===== src/rtl/spi_peripheral.sv =====
// spi_peripheral: SPI mode-3 register-access target.
//
// A 16-bit frame, MSB first, carries {rw, addr[6:0], data[7:0]}.
// - rw = 0 (write): the data byte is presented on reg_wdata with a one-clk
//   reg_we strobe.
// - rw = 1 (read): reg_re strobes after the instruction byte, and reg_rdata
//   is shifted out on miso during the data byte.
// All SPI inputs are oversampled by clk through SYNC_STAGES-deep
// synchronizers.
//
// Register strobe protocol (no back-pressure):
// - reg_we is a one-clk pulse; reg_addr and reg_wdata are valid while it is
//   high.
// - reg_re is a one-clk pulse with reg_addr valid.
// - The register file must present reg_rdata two clk later; it is sampled
//   exactly once.
//
// Optional feature (macro SPI_PERIPHERAL_FRAME_ERR_EN): adds frame_err and
// frame_err_cnt, which report frames aborted by cs_n rising early.
//
// Ports:
//   clk, reset_n   system clock, asynchronous active-low reset
//   sclk           SPI clock (idles high)
//   cs_n           SPI chip select, active low
//   mosi           SPI data in
//   miso           SPI data out (0 whenever miso_oe = 0)
//   miso_oe        output enable for the sdio pad
//   reg_addr       register address from the instruction byte
//   reg_wdata      write data from the data byte
//   reg_we         one-clk write strobe
//   reg_re         one-clk read strobe
//   reg_rdata      read data, valid 2 clk after reg_re
//   fsm_state      current FSM state (0 IDLE, 1 INSTR, 2 DATA, 3 WAIT_CS)
//   frame_err      (optional) one-clk pulse per aborted frame
//   frame_err_cnt  (optional) saturating count of aborted frames
module spi_peripheral #(
  parameter int SYNC_STAGES = 2
) (
  input  logic       clk,
  input  logic       reset_n,
  input  logic       sclk,
  input  logic       cs_n,
  input  logic       mosi,
  output logic       miso,
  output logic       miso_oe,
  output logic [6:0] reg_addr,
  output logic [7:0] reg_wdata,
  output logic       reg_we,
  output logic       reg_re,
  input  logic [7:0] reg_rdata,
  output logic [1:0] fsm_state
`ifdef SPI_PERIPHERAL_FRAME_ERR_EN
  ,
  output logic       frame_err,
  output logic [7:0] frame_err_cnt
`endif
);

  typedef enum logic [1:0] {
    IDLE    = 2'd0,
    INSTR   = 2'd1,
    DATA    = 2'd2,
    WAIT_CS = 2'd3
  } state_t;

  localparam logic [2:0] FILL_DONE = 3'(SYNC_STAGES + 1);

  // Synchronizers plus one delay register per edge-detected signal.
  logic [SYNC_STAGES-1:0] sclk_sync;
  logic [SYNC_STAGES-1:0] cs_sync;
  logic [SYNC_STAGES-1:0] mosi_sync;
  logic                   sclk_d;
  logic                   cs_d;
  logic [2:0]             fill_cnt;
  logic                   sync_ok;

  state_t     state;
  state_t     state_nx;
  logic [3:0] bit_cnt;
  logic [7:0] shift_q;
  logic [7:0] frame_byte;
  logic       rw_q;
  logic       re_d;
  logic       tx_armed;
  logic [7:0] tx_sr;

  logic sclk_rise;
  logic sclk_fall;
  logic cs_rise;
  logic cs_fall;
  logic mosi_bit;
  logic in_frame;
  logic instr_done;
  logic data_done;
  logic abort;

  always_ff @(posedge clk or negedge reset_n) begin
    if (!reset_n) begin
      sclk_sync <= '1;
      cs_sync   <= '1;
      mosi_sync <= '0;
      sclk_d    <= 1'b1;
      cs_d      <= 1'b1;
      fill_cnt  <= 3'd0;
    end else begin
      sclk_sync <= {sclk_sync[SYNC_STAGES-2:0], sclk};
      cs_sync   <= {cs_sync[SYNC_STAGES-2:0], cs_n};
      mosi_sync <= {mosi_sync[SYNC_STAGES-2:0], mosi};
      sclk_d    <= sclk_sync[SYNC_STAGES-1];
      cs_d      <= cs_sync[SYNC_STAGES-1];
      if (fill_cnt != FILL_DONE) begin
        fill_cnt <= fill_cnt + 3'd1;
      end
    end
  end

  // Edges are trusted only once the chain holds real samples.
  // This stops the reset value of the cs_n chain from producing a
  // false falling edge when cs_n is already low at reset release.
  assign sync_ok   = (fill_cnt == FILL_DONE);
  assign sclk_rise = sync_ok &  sclk_sync[SYNC_STAGES-1] & ~sclk_d;
  assign sclk_fall = sync_ok & ~sclk_sync[SYNC_STAGES-1] &  sclk_d;
  assign cs_rise   = sync_ok &  cs_sync[SYNC_STAGES-1]   & ~cs_d;
  assign cs_fall   = sync_ok & ~cs_sync[SYNC_STAGES-1]   &  cs_d;
  // The mosi chain has the same depth as the sclk chain, so the bit read
  // here is the one present at the sclk rising edge.
  assign mosi_bit  = mosi_sync[SYNC_STAGES-1];

  assign in_frame   = (state == INSTR) || (state == DATA);
  assign frame_byte = {shift_q[6:0], mosi_bit};
  assign instr_done = (state == INSTR) && !cs_rise && sclk_rise && (bit_cnt == 4'd7);
  assign data_done  = (state == DATA)  && !cs_rise && sclk_rise && (bit_cnt == 4'd15);
  assign abort      = cs_rise && in_frame;
  assign fsm_state  = state;

  always_ff @(posedge clk or negedge reset_n) begin
    if (!reset_n) begin
      state <= IDLE;
    end else begin
      state <= state_nx;
    end
  end

  always_comb begin
    state_nx = state;
    case (state)
      IDLE:    if (cs_fall) state_nx = INSTR;
      INSTR:   if (cs_rise) state_nx = IDLE;
               else if (instr_done) state_nx = DATA;
      DATA:    if (cs_rise) state_nx = IDLE;
               else if (data_done) state_nx = WAIT_CS;
      WAIT_CS: if (cs_rise) state_nx = IDLE;
      default: state_nx = IDLE;
    endcase
  end

  always_ff @(posedge clk or negedge reset_n) begin
    if (!reset_n) begin
      bit_cnt   <= 4'd0;
      shift_q   <= 8'd0;
      rw_q      <= 1'b0;
      reg_addr  <= 7'd0;
      reg_wdata <= 8'd0;
      reg_we    <= 1'b0;
      reg_re    <= 1'b0;
      re_d      <= 1'b0;
      tx_armed  <= 1'b0;
      tx_sr     <= 8'd0;
      miso      <= 1'b0;
      miso_oe   <= 1'b0;
    end else begin
      reg_we <= 1'b0;
      reg_re <= 1'b0;
      re_d   <= reg_re;

      if (state == IDLE && cs_fall) begin
        bit_cnt  <= 4'd0;
        tx_armed <= 1'b0;
      end

      if (in_frame && sclk_rise && !cs_rise) begin
        shift_q <= frame_byte;
        bit_cnt <= bit_cnt + 4'd1;
      end

      if (instr_done) begin
        reg_addr <= frame_byte[6:0];
        rw_q     <= frame_byte[7];
        reg_re   <= frame_byte[7];
      end

      if (data_done && !rw_q) begin
        reg_wdata <= frame_byte;
        reg_we    <= 1'b1;
      end

      // Read data arrives two clk after reg_re and is only loaded while
      // the frame that asked for it is still in its data phase.
      if (re_d && state == DATA) begin
        tx_sr    <= reg_rdata;
        tx_armed <= 1'b1;
      end

      // The first falling edge after the load enables the pad and shows
      // bit7. Falls in WAIT_CS are ignored, so bit0 is held to the end.
      if (sclk_fall && state == DATA && tx_armed) begin
        miso_oe <= 1'b1;
        miso    <= tx_sr[7];
        tx_sr   <= {tx_sr[6:0], 1'b0};
      end

      // cs_n rising ends every frame and takes priority over sclk activity.
      if (cs_rise) begin
        miso_oe  <= 1'b0;
        miso     <= 1'b0;
        tx_armed <= 1'b0;
      end
    end
  end

`ifdef SPI_PERIPHERAL_FRAME_ERR_EN
  always_ff @(posedge clk or negedge reset_n) begin
    if (!reset_n) begin
      frame_err     <= 1'b0;
      frame_err_cnt <= 8'd0;
    end else begin
      frame_err <= abort;
      if (abort && frame_err_cnt != 8'hFF) begin
        frame_err_cnt <= frame_err_cnt + 8'd1;
      end
    end
  end
`else
  logic unused_abort;
  assign unused_abort = abort;
`endif

endmodule

===== config.mk =====
export PLATFORM = ihp-sg13g2
export DESIGN_NAME = spi_peripheral
export DESIGN_NICKNAME = d
export VERILOG_FILES = /design/src/rtl/spi_peripheral.sv
export SDC_FILE = /design/constraint.sdc
export NUM_CORES = 1
export LEC_CHECK = 0
export BUFFER_PORTS_ARGS = -buffer_cell sg13g2_buf_2
export CAP_MARGIN = 20
export CORE_MARGIN = 24
export CORE_UTILIZATION = 55
export CTS_CLUSTER_SIZE = 8
export DETAILED_ROUTE_END_ITERATION = 7
export GPL_ROUTABILITY_DRIVEN = 0
export PLACE_DENSITY = 0.8
export SLEW_MARGIN = 20
export SYNTH_ARGS = -nofsm -noshare
export SYNTH_HDL_FRONTEND = slang
export SYNTH_SLANG_ARGS = --single-unit
export TNS_END_PERCENT = 1

===== constraint.sdc =====
create_clock -name clk -period 1.4 [get_ports clk]
set_input_delay 0.14 -clock clk [delete_from_list [all_inputs] [get_ports clk]]
set_output_delay 0.14 -clock clk [all_outputs]
set_load 0.1 [all_outputs]

==> results of run 1 <==
==> cell usage after synthesis, drive strengths merged <==
cell and n:
dfrbpq 54, mux2 37, nand2b 9, inv 8, nand2 8, a21oi 6
nor2 6, o21ai 6, a21o 4, buf 4, nand3 4, nor2b 3
nor4 3, nand4 2, or4 2, and2 1, nand3b 1, nor3 1
or2 1, xnor2 1, xor2 1
==> through the flow <==
step / instances / setup slack (ns) / area (um^2) / utilization / hold WS, ns
2_1_floorplan: 162 / 0.0457 / 3990 / - / 0.172
5_1_grt: 227 / 0.0363 / 4600 / 0.682 / 0.0747
3_5_place_dp: 213 / 0.145 / 4410 / 0.653 / 0.185
4_1_cts: 226 / 0.125 / 4580 / 0.679 / 0.00208
3_3_place_gp: 213 / 0.186 / 4410 / 0.653 / 0.186
6_report: 227 / 0.119 / 4600 / 0.682 / 0.0842
==> metal layers <==
| metal | wire length (um) | vias to the layer above |
|---|---|---|
| Metal5 | 0 | - |
| Metal3 | 2760 | 23 |
| Metal1 | - | 739 |
| Metal4 | 117 | 0 |
| Metal2 | 3140 | 617 |
==> flip-flops by register name (all words and copies together), names as in the netlist <==
register,flops
mosi_sync,2
miso_oe,1
tx_sr,8
reg_re,1
fill_cnt,3
miso,1
bit_cnt,4
reg_addr,7
tx_armed,1
re_d,1
shift_q,7
rw_q,1
reg_wdata,8
fsm_state,2
cs_d,1
sclk_d,1
reg_we,1
cs_sync,2
sclk_sync,2
==> area by class of cell <==
class                   count  area [um^2]  share of cell area
inverters                   8         43.5             0.00947
multi-input cells          96         1250               0.273
flip-flops and latches     54         2650               0.575
clock buffers               9          131              0.0284
clock inverters             2         10.9             0.00237
repair buffers             58          513               0.112
==> tightest hold or removal path: cells and delay by family <==
family,cells,cell delay [ns]
buffers and inverters,1,0.06
AO/OA/AOI/OAI,1,0.05
AND/OR/NAND/NOR,1,0.04
==> worst min path at each step <==
stage / slack (ns) / start / to
final: 0.08 / reg_rdata[0] / tx_sr[0]
after CTS: 0.002 / cs_n / cs_sync[0]
after global placement: 0.19 / sclk_sync[0] / sclk_sync[1]
after global routing: 0.07 / reg_rdata[0] / tx_sr[0]
after floorplan: 0.17 / mosi / mosi_sync[0]
after detailed placement: 0.19 / sclk_sync[0] / sclk_sync[1]
==> kinds of logic (layout without fill, tap and decap cells) <==
family	after synthesis	after routing	synth area share
AOI/OAI and AO/OA	16	16	0.0400
muxes	37	37	0.168
buffers and inverters	12	77	0.0227
xor gates and xnor gates	2	2	0.00728
and+or+nand+nor	41	41	0.0987
DFF	54	54	0.663
==> placed cells by master, fill, tap and decap left out, types with 2 or more instances in the layout <==
cell type and instances:
nand2b_1 9, buf_2 36, buf_1 19, nand4_1 2
nand2_1 7, o21ai_1 6, nor4_1 2, buf_4 9
nand3_1 4, dfrbpq_1 54, a21oi_1 6, inv_1 10
nor2b_1 3, mux2_1 37, nor2_1 6, a21o_1 4
dlygate4sd3_1 3
==> power by group <==
part           internal [uW]  switching, uW
clock network            241            302
logic                   97.3           80.5
registers               2210           71.3
==> results by group, run 1 <==
Global routing
  • All-Layer GR Usage: 0.0495
  • Initial antenna violation count: 0
  • GR Util Metal4: 0.000520
  • GR Util Metal3: 0.0823
  • Most crowded layer after global routing: Metal2
  • Vias in the first global route: 1521
  • Metal2 Usage GRT: 0.119
  • Largest net degree at the start of global routing: 9
  • First-pass GRT wire length: 9680 um
  • Total gr overflow: 0

Finish
  • # fillers: 296
  • Antenna diodes: 0
  • Share of cells above drive strength 1: 0.216
  • Layout area overhead: 15.2%
  • Nets: 240

Critical path
  • Reg2reg start: fill_cnt[0]
  • Cell Chain, Critical Path: nand3b_1 > buf_1 > nor4_2 > buf_2 > mux2_1
  • Crit path capture: shift_q[2]
  • Critical Path Start: fill_cnt[0]
  • R2R setup slack: 0.12 ns
  • CP peak stage delay: 0.24 ns
  • Buffers & Inverters on Critical Path: 2
  • Reg-to-Reg End: shift_q[2]
  • Element type at the critical path end: flop
  • WP depth: 5
  • Startpoint type of the worst setup path: flop
  • Crit-path slowest cell: nand3b_1
  • R2r worst-path depth: 5
  • Arrival time at the worst endpoint: around 1.4 ns
  • Worst setup path class: reg -> reg
  • CP required: 1.52 ns
  • Crit Path Max Fanout: 8
  • Crit-path leading delay family: simple AND/OR/NAND/NOR gates

Timing
  • Final Cycle Share: 0.915
  • Setup TNS: 0 ns
  • Layout Skew: between 0.003 and 0.004 ns
  • Max Fclk: 0.781 GHz
  • Slew Viols, Final: 0
  • Fin crit period: 1.28 ns
  • Endpoints failing setup: 0
  • Slew headroom: 0.904
  • Slew of the pin with the lowest slew margin: 0.240 ns
  • Unrepaired setup endpoints after global routing: no
  • Final hold vios: 0
  • Max-fanout violation count: 0

Min path
  • Hold Crit Depth: 3
  • Hold Path Class: in -> reg

Clock tree
  • Clock sinks: 54
  • Setup Fix Bufs, Post-CTS: 0
  • Clock transition at path regs: 0.05 ns
  • Clk root buf: buf_4
  • Htree depth: 3
  • CTS Buffer Depth: 2
  • # hold bufs at CTS: 2
  • TritonCTS clock tree: built
  • Worst-Skew Late Latency: roughly 0.23 ns
  • Total CTS buffers: 9
  • Post-cts sizing count: 0

Route
  • Post-DR vias/cell: 6.07
  • Wire length per cell: 26.5 um
  • DRC viols: 0
  • Antenna Nets Post-Route: 0
  • DRT iter0 DRCs: 43
  • Final wirelength: about 6000 um
  • Vias: 1379
  • Pre-antenna DRT Iters: 4

Floorplanning
  • Cell row count: 21
  • Number of I/O pins: 34
  • Core area: 6740 um^2
  • Die area: 17700 um^2
  • Width of the chip: approximately 130 um
  • Tapcells: 0
  • Starting Density: 0.592
  • Die Y: about 130 um

Synth
  • Synthesized flop and latch total: 54
  • Post-synth top area cell: dfrbpq_1
  • Post-synth cell types: 25
  • Synthesized area: 3990 um^2
  • Yosys warns: 1
  • Mapped Nets: 175
  • Avg Cell Area, Syn: 24.6 um^2
  • Post-Syn Instances: ~160
  • Post-synthesis sequential area ratio: 0.663
  • Top cell type's share of synthesized area: 0.663
  • Dominant cells by area after synthesis: dfrbpq_1 (66%), mux2_1 (17%), nand2b_1 (2.0%), a21oi_1 (1.4%), o21ai_1 (1.4%)

Power and ir drop
  • P_leak: roughly 0.17 uW
  • Power Total: between 2000 and 3000 uW
  • Pwr/cell area: 652 nW/um^2
  • Worst vdd rail ir drop: about 3.2 mV

Placement
  • Port Buffers: 33
  • Dpl hpwl: 4610 um

Run
  • Max_cap viols: 0

Run status
  • Outcome: completed
(Power assumes the default switching activity.)
==> run 2, diff against run 1 <==
--- a/config.mk
+++ b/config.mk
@@ -5,14 +5,16 @@
 export SDC_FILE = /design/constraint.sdc
 export NUM_CORES = 1
 export LEC_CHECK = 0
+export ABC_AREA = 1
 export BUFFER_PORTS_ARGS = -buffer_cell sg13g2_buf_2
 export CAP_MARGIN = 20
 export CORE_MARGIN = 24
-export CORE_UTILIZATION = 55
+export CORE_UTILIZATION = 56
 export CTS_CLUSTER_SIZE = 8
 export DETAILED_ROUTE_END_ITERATION = 7
 export GPL_ROUTABILITY_DRIVEN = 0
-export PLACE_DENSITY = 0.8
+export PLACE_DENSITY = 0.81
+export REMOVE_ABC_BUFFERS = 1
 export SLEW_MARGIN = 20
 export SYNTH_ARGS = -nofsm -noshare
 export SYNTH_HDL_FRONTEND = slang
==> results by group, run 2 <==
Floorplanning
  • Die area: 18100 um^2
  • Width of the chip: 135 um
  • Die Y: 135 um
  • Number of I/O pins: 34
  • Tapcells: 0
  • Starting Density: 0.585
  • Core area: between 7000 and 8000 um^2
  • Cell row count: 22

Finish
  • Final Util: 0.657
  • Share of cells above drive strength 1: 0.186
  • Layout area overhead: 12.2%
  • Nets: ~310
  • Commonest cells after routing, fill and taps aside: nand2_1 (63), dfrbpq_1 (54), buf_2 (36)
  • Most common cell after layout, fill and taps aside: nand2_1
  • Fin area: 4720 um^2
  • Largest regs: reg_wdata (8), tx_sr (8)
  • Antenna diodes: 0

Synth
  • Top cell type's share of synthesized area: 0.629
  • Synthesized area: approximately 4200 um^2
  • Dominant cells by area after synthesis: dfrbpq_1 (63%), nand2_1 (11%), o21ai_1 (6.0%), nand3_1 (3.0%), inv_1 (2.8%)
  • Most common flop cell mapped by yosys: dfrbpq_1
  • Yosys warns: 1
  • Post-synth cell types: 23
  • Synthesized flop and latch total: 54
  • Post-synthesis sequential area ratio: 0.629
  • Post-Syn Instances: 237
  • Avg Cell Area, Syn: approximately 18 um^2
  • Post-synth top area cell: dfrbpq_1
  • Count leader, synth: nand2_1
  • Synth top cells by count: nand2_1 (63), dfrbpq_1 (54), o21ai_1 (28)

Clock tree
  • TritonCTS clock tree: built
  • Worst-Skew Late Latency: about 0.23 ns
  • Clock transition at path regs: 0.05 ns
  • Htree depth: 3
  • Total CTS buffers: 9
  • CTS Buffer Depth: 2
  • Clk root buf: buf_4
  • Clock sinks: 54
  • Post-cts sizing count: 0

Timing
  • Layout Skew: 0.00307 ns
  • Final Cycle Share: 0.897
  • Endpoints failing setup: 0
  • Unrepaired setup endpoints after global routing: no
  • Max Fclk: 0.796 GHz
  • Slew Viols, Final: 0
  • Slew headroom: 0.853
  • Fin crit period: 1.26 ns
  • PnR worst setup slack: 0.144 ns
  • Final hold vios: 0
  • Max-fanout violation count: 0
  • Slew of the pin with the lowest slew margin: 0.369 ns

Power and ir drop
  • Comb pwr share: 0.156
  • P_leak: 0.180 uW
  • Clock power frac: 0.161
  • Switch Pwr: around 750 uW
  • P_int: 2650 uW
  • Worst vdd rail ir drop: 5.87 mV
  • Flop pwr share: 0.684
  • Switch share: 0.221
  • Pwr/cell area: 721 nW/um^2

Min path
  • Beginning of the worst hold path: reg_rdata[6]
  • Hold path endpoint: tx_sr[6]
  • Hold Crit Depth: 3
  • Hold Path Class: in -> reg

Critical path
  • Crit-path slowest cell: dfrbpq_1
  • R2r worst-path depth: 6
  • Element type at the critical path end: flop
  • CP peak stage delay: 0.21 ns
  • Cell Chain, Critical Path: nand3_1 > nor2b_2 > nand2_1 > nand2b_2 > buf_1 > o21ai_1
  • Reg-to-Reg End: reg_addr[2]
  • Crit Path Max Fanout: 8
  • R2R setup slack: 0.14 ns
  • Worst setup path class: reg -> reg
  • Reg2reg start: fill_cnt[0]
  • WP depth: 6
  • Arrival time at the worst endpoint: 1.35 ns
  • Crit-path leading delay family: simple AND/OR/NAND/NOR gates
  • Startpoint type of the worst setup path: flop
  • Buffers & Inverters on Critical Path: 1
  • CP required: 1.50 ns

Route
  • Antenna Nets Post-Route: 0
  • Vias: 1710
  • Metal2 Routed Length: 3580 um
  • Final wirelength: 6660 um
  • DRC viols: 0
  • DRT iter0 DRCs: 109
  • Routed Metal3 length: 2930 um
  • Wire length per cell: 22.5 um
  • Pre-antenna DRT Iters: 4
  • Post-DR vias/cell: slightly below 6
  • Uppermost layer routed: Metal5
  • WL Metal4: roughly 140 um

Global routing
  • Vias in the first global route: 1668
  • First-pass GRT wire length: 10600 um
  • All-Layer GR Usage: 0.0533
  • Total gr overflow: 0
  • Initial antenna violation count: 0
  • Largest net degree at the start of global routing: 9

Placement
  • Worst slack, placed: 0.171 ns
  • Dpl hpwl: 5310 um
  • Port Buffers: 33
  • Area after DPL: 4530 um^2

Run status
  • Outcome: completed

Run
  • Max_cap viols: 0
run 2: layout make-up:
type / instances / area, um^2
Multi-Input combinational cell: 153 / 1300
Timing Repair Buffer: 53 / 477
Sequential cell: 54 / 2650
Clock inverter: 2 / 10.9
Fill cell: 347 / 2470
Clock buffer: 9 / 131
Inverter: 25 / 152
run 2: cells by family (layout without fill, tap and decap cells):
family,count (synthesis),after routing,share of synthesized area
and+or+nand+nor,116,116,0.228
xor gates and xnor gates,1,1,0.00345
buffers and inverters,30,89,0.0613
DFF,54,54,0.629
AOI/OAI and AO/OA,36,36,0.0781
run 2: how the worst max path moves through the flow:
stage | from | end | slack [ns]
2_1_floorplan | fsm_state[1] | bit_cnt[0] | -0.03
3_3_place_gp | fill_cnt[0] | reg_wdata[2] | 0.25
3_5_place_dp | fill_cnt[0] | reg_addr[2] | 0.17
4_1_cts | fill_cnt[0] | reg_addr[2] | 0.15
5_1_grt | fill_cnt[0] | reg_addr[2] | 0.05
6_report | fill_cnt[0] | reg_addr[2] | 0.14
run 2: timing repair:
action | CTS | global route
hold endpoints to repair | 1 | 2
setup buffers | 0 | 0
hold buffers | 1 | 2
run 2: power by group through the flow:
stage / Clock [uW] / Combinational (uW) / Sequential [uW]
finish: 547 / 529 / 2330
global route: 618 / 598 / 2340
CTS: 567 / 525 / 2330
detailed placement: 0 / 523 / 2350
global placement: 0 / 512 / 2350
floorplan: 0 / 284 / 2440
run 2: per-layer routing:
layer   track usage  vias up
Metal1            -      933
Metal2        0.134      752
Metal3       0.0844       23
Metal4     0.000516        2
Metal5            0        -
run 2: worst min-delay path: stages:
cell	delay [ns]
buf_2	0.06
nand4_1	0.04
nand3_1	0.05
run 2: per-stage QoR:
step	TNS, ns	hold slack (ns)	power, uW	instances
after floorplan	-0.161	0.172	2720	232
after global placement	0	0.184	2860	282
after detailed placement	0	0.186	2880	282
after CTS	0	0.00725	3420	294
after global routing	0	0.0845	3550	296
final	0	0.0965	3400	296
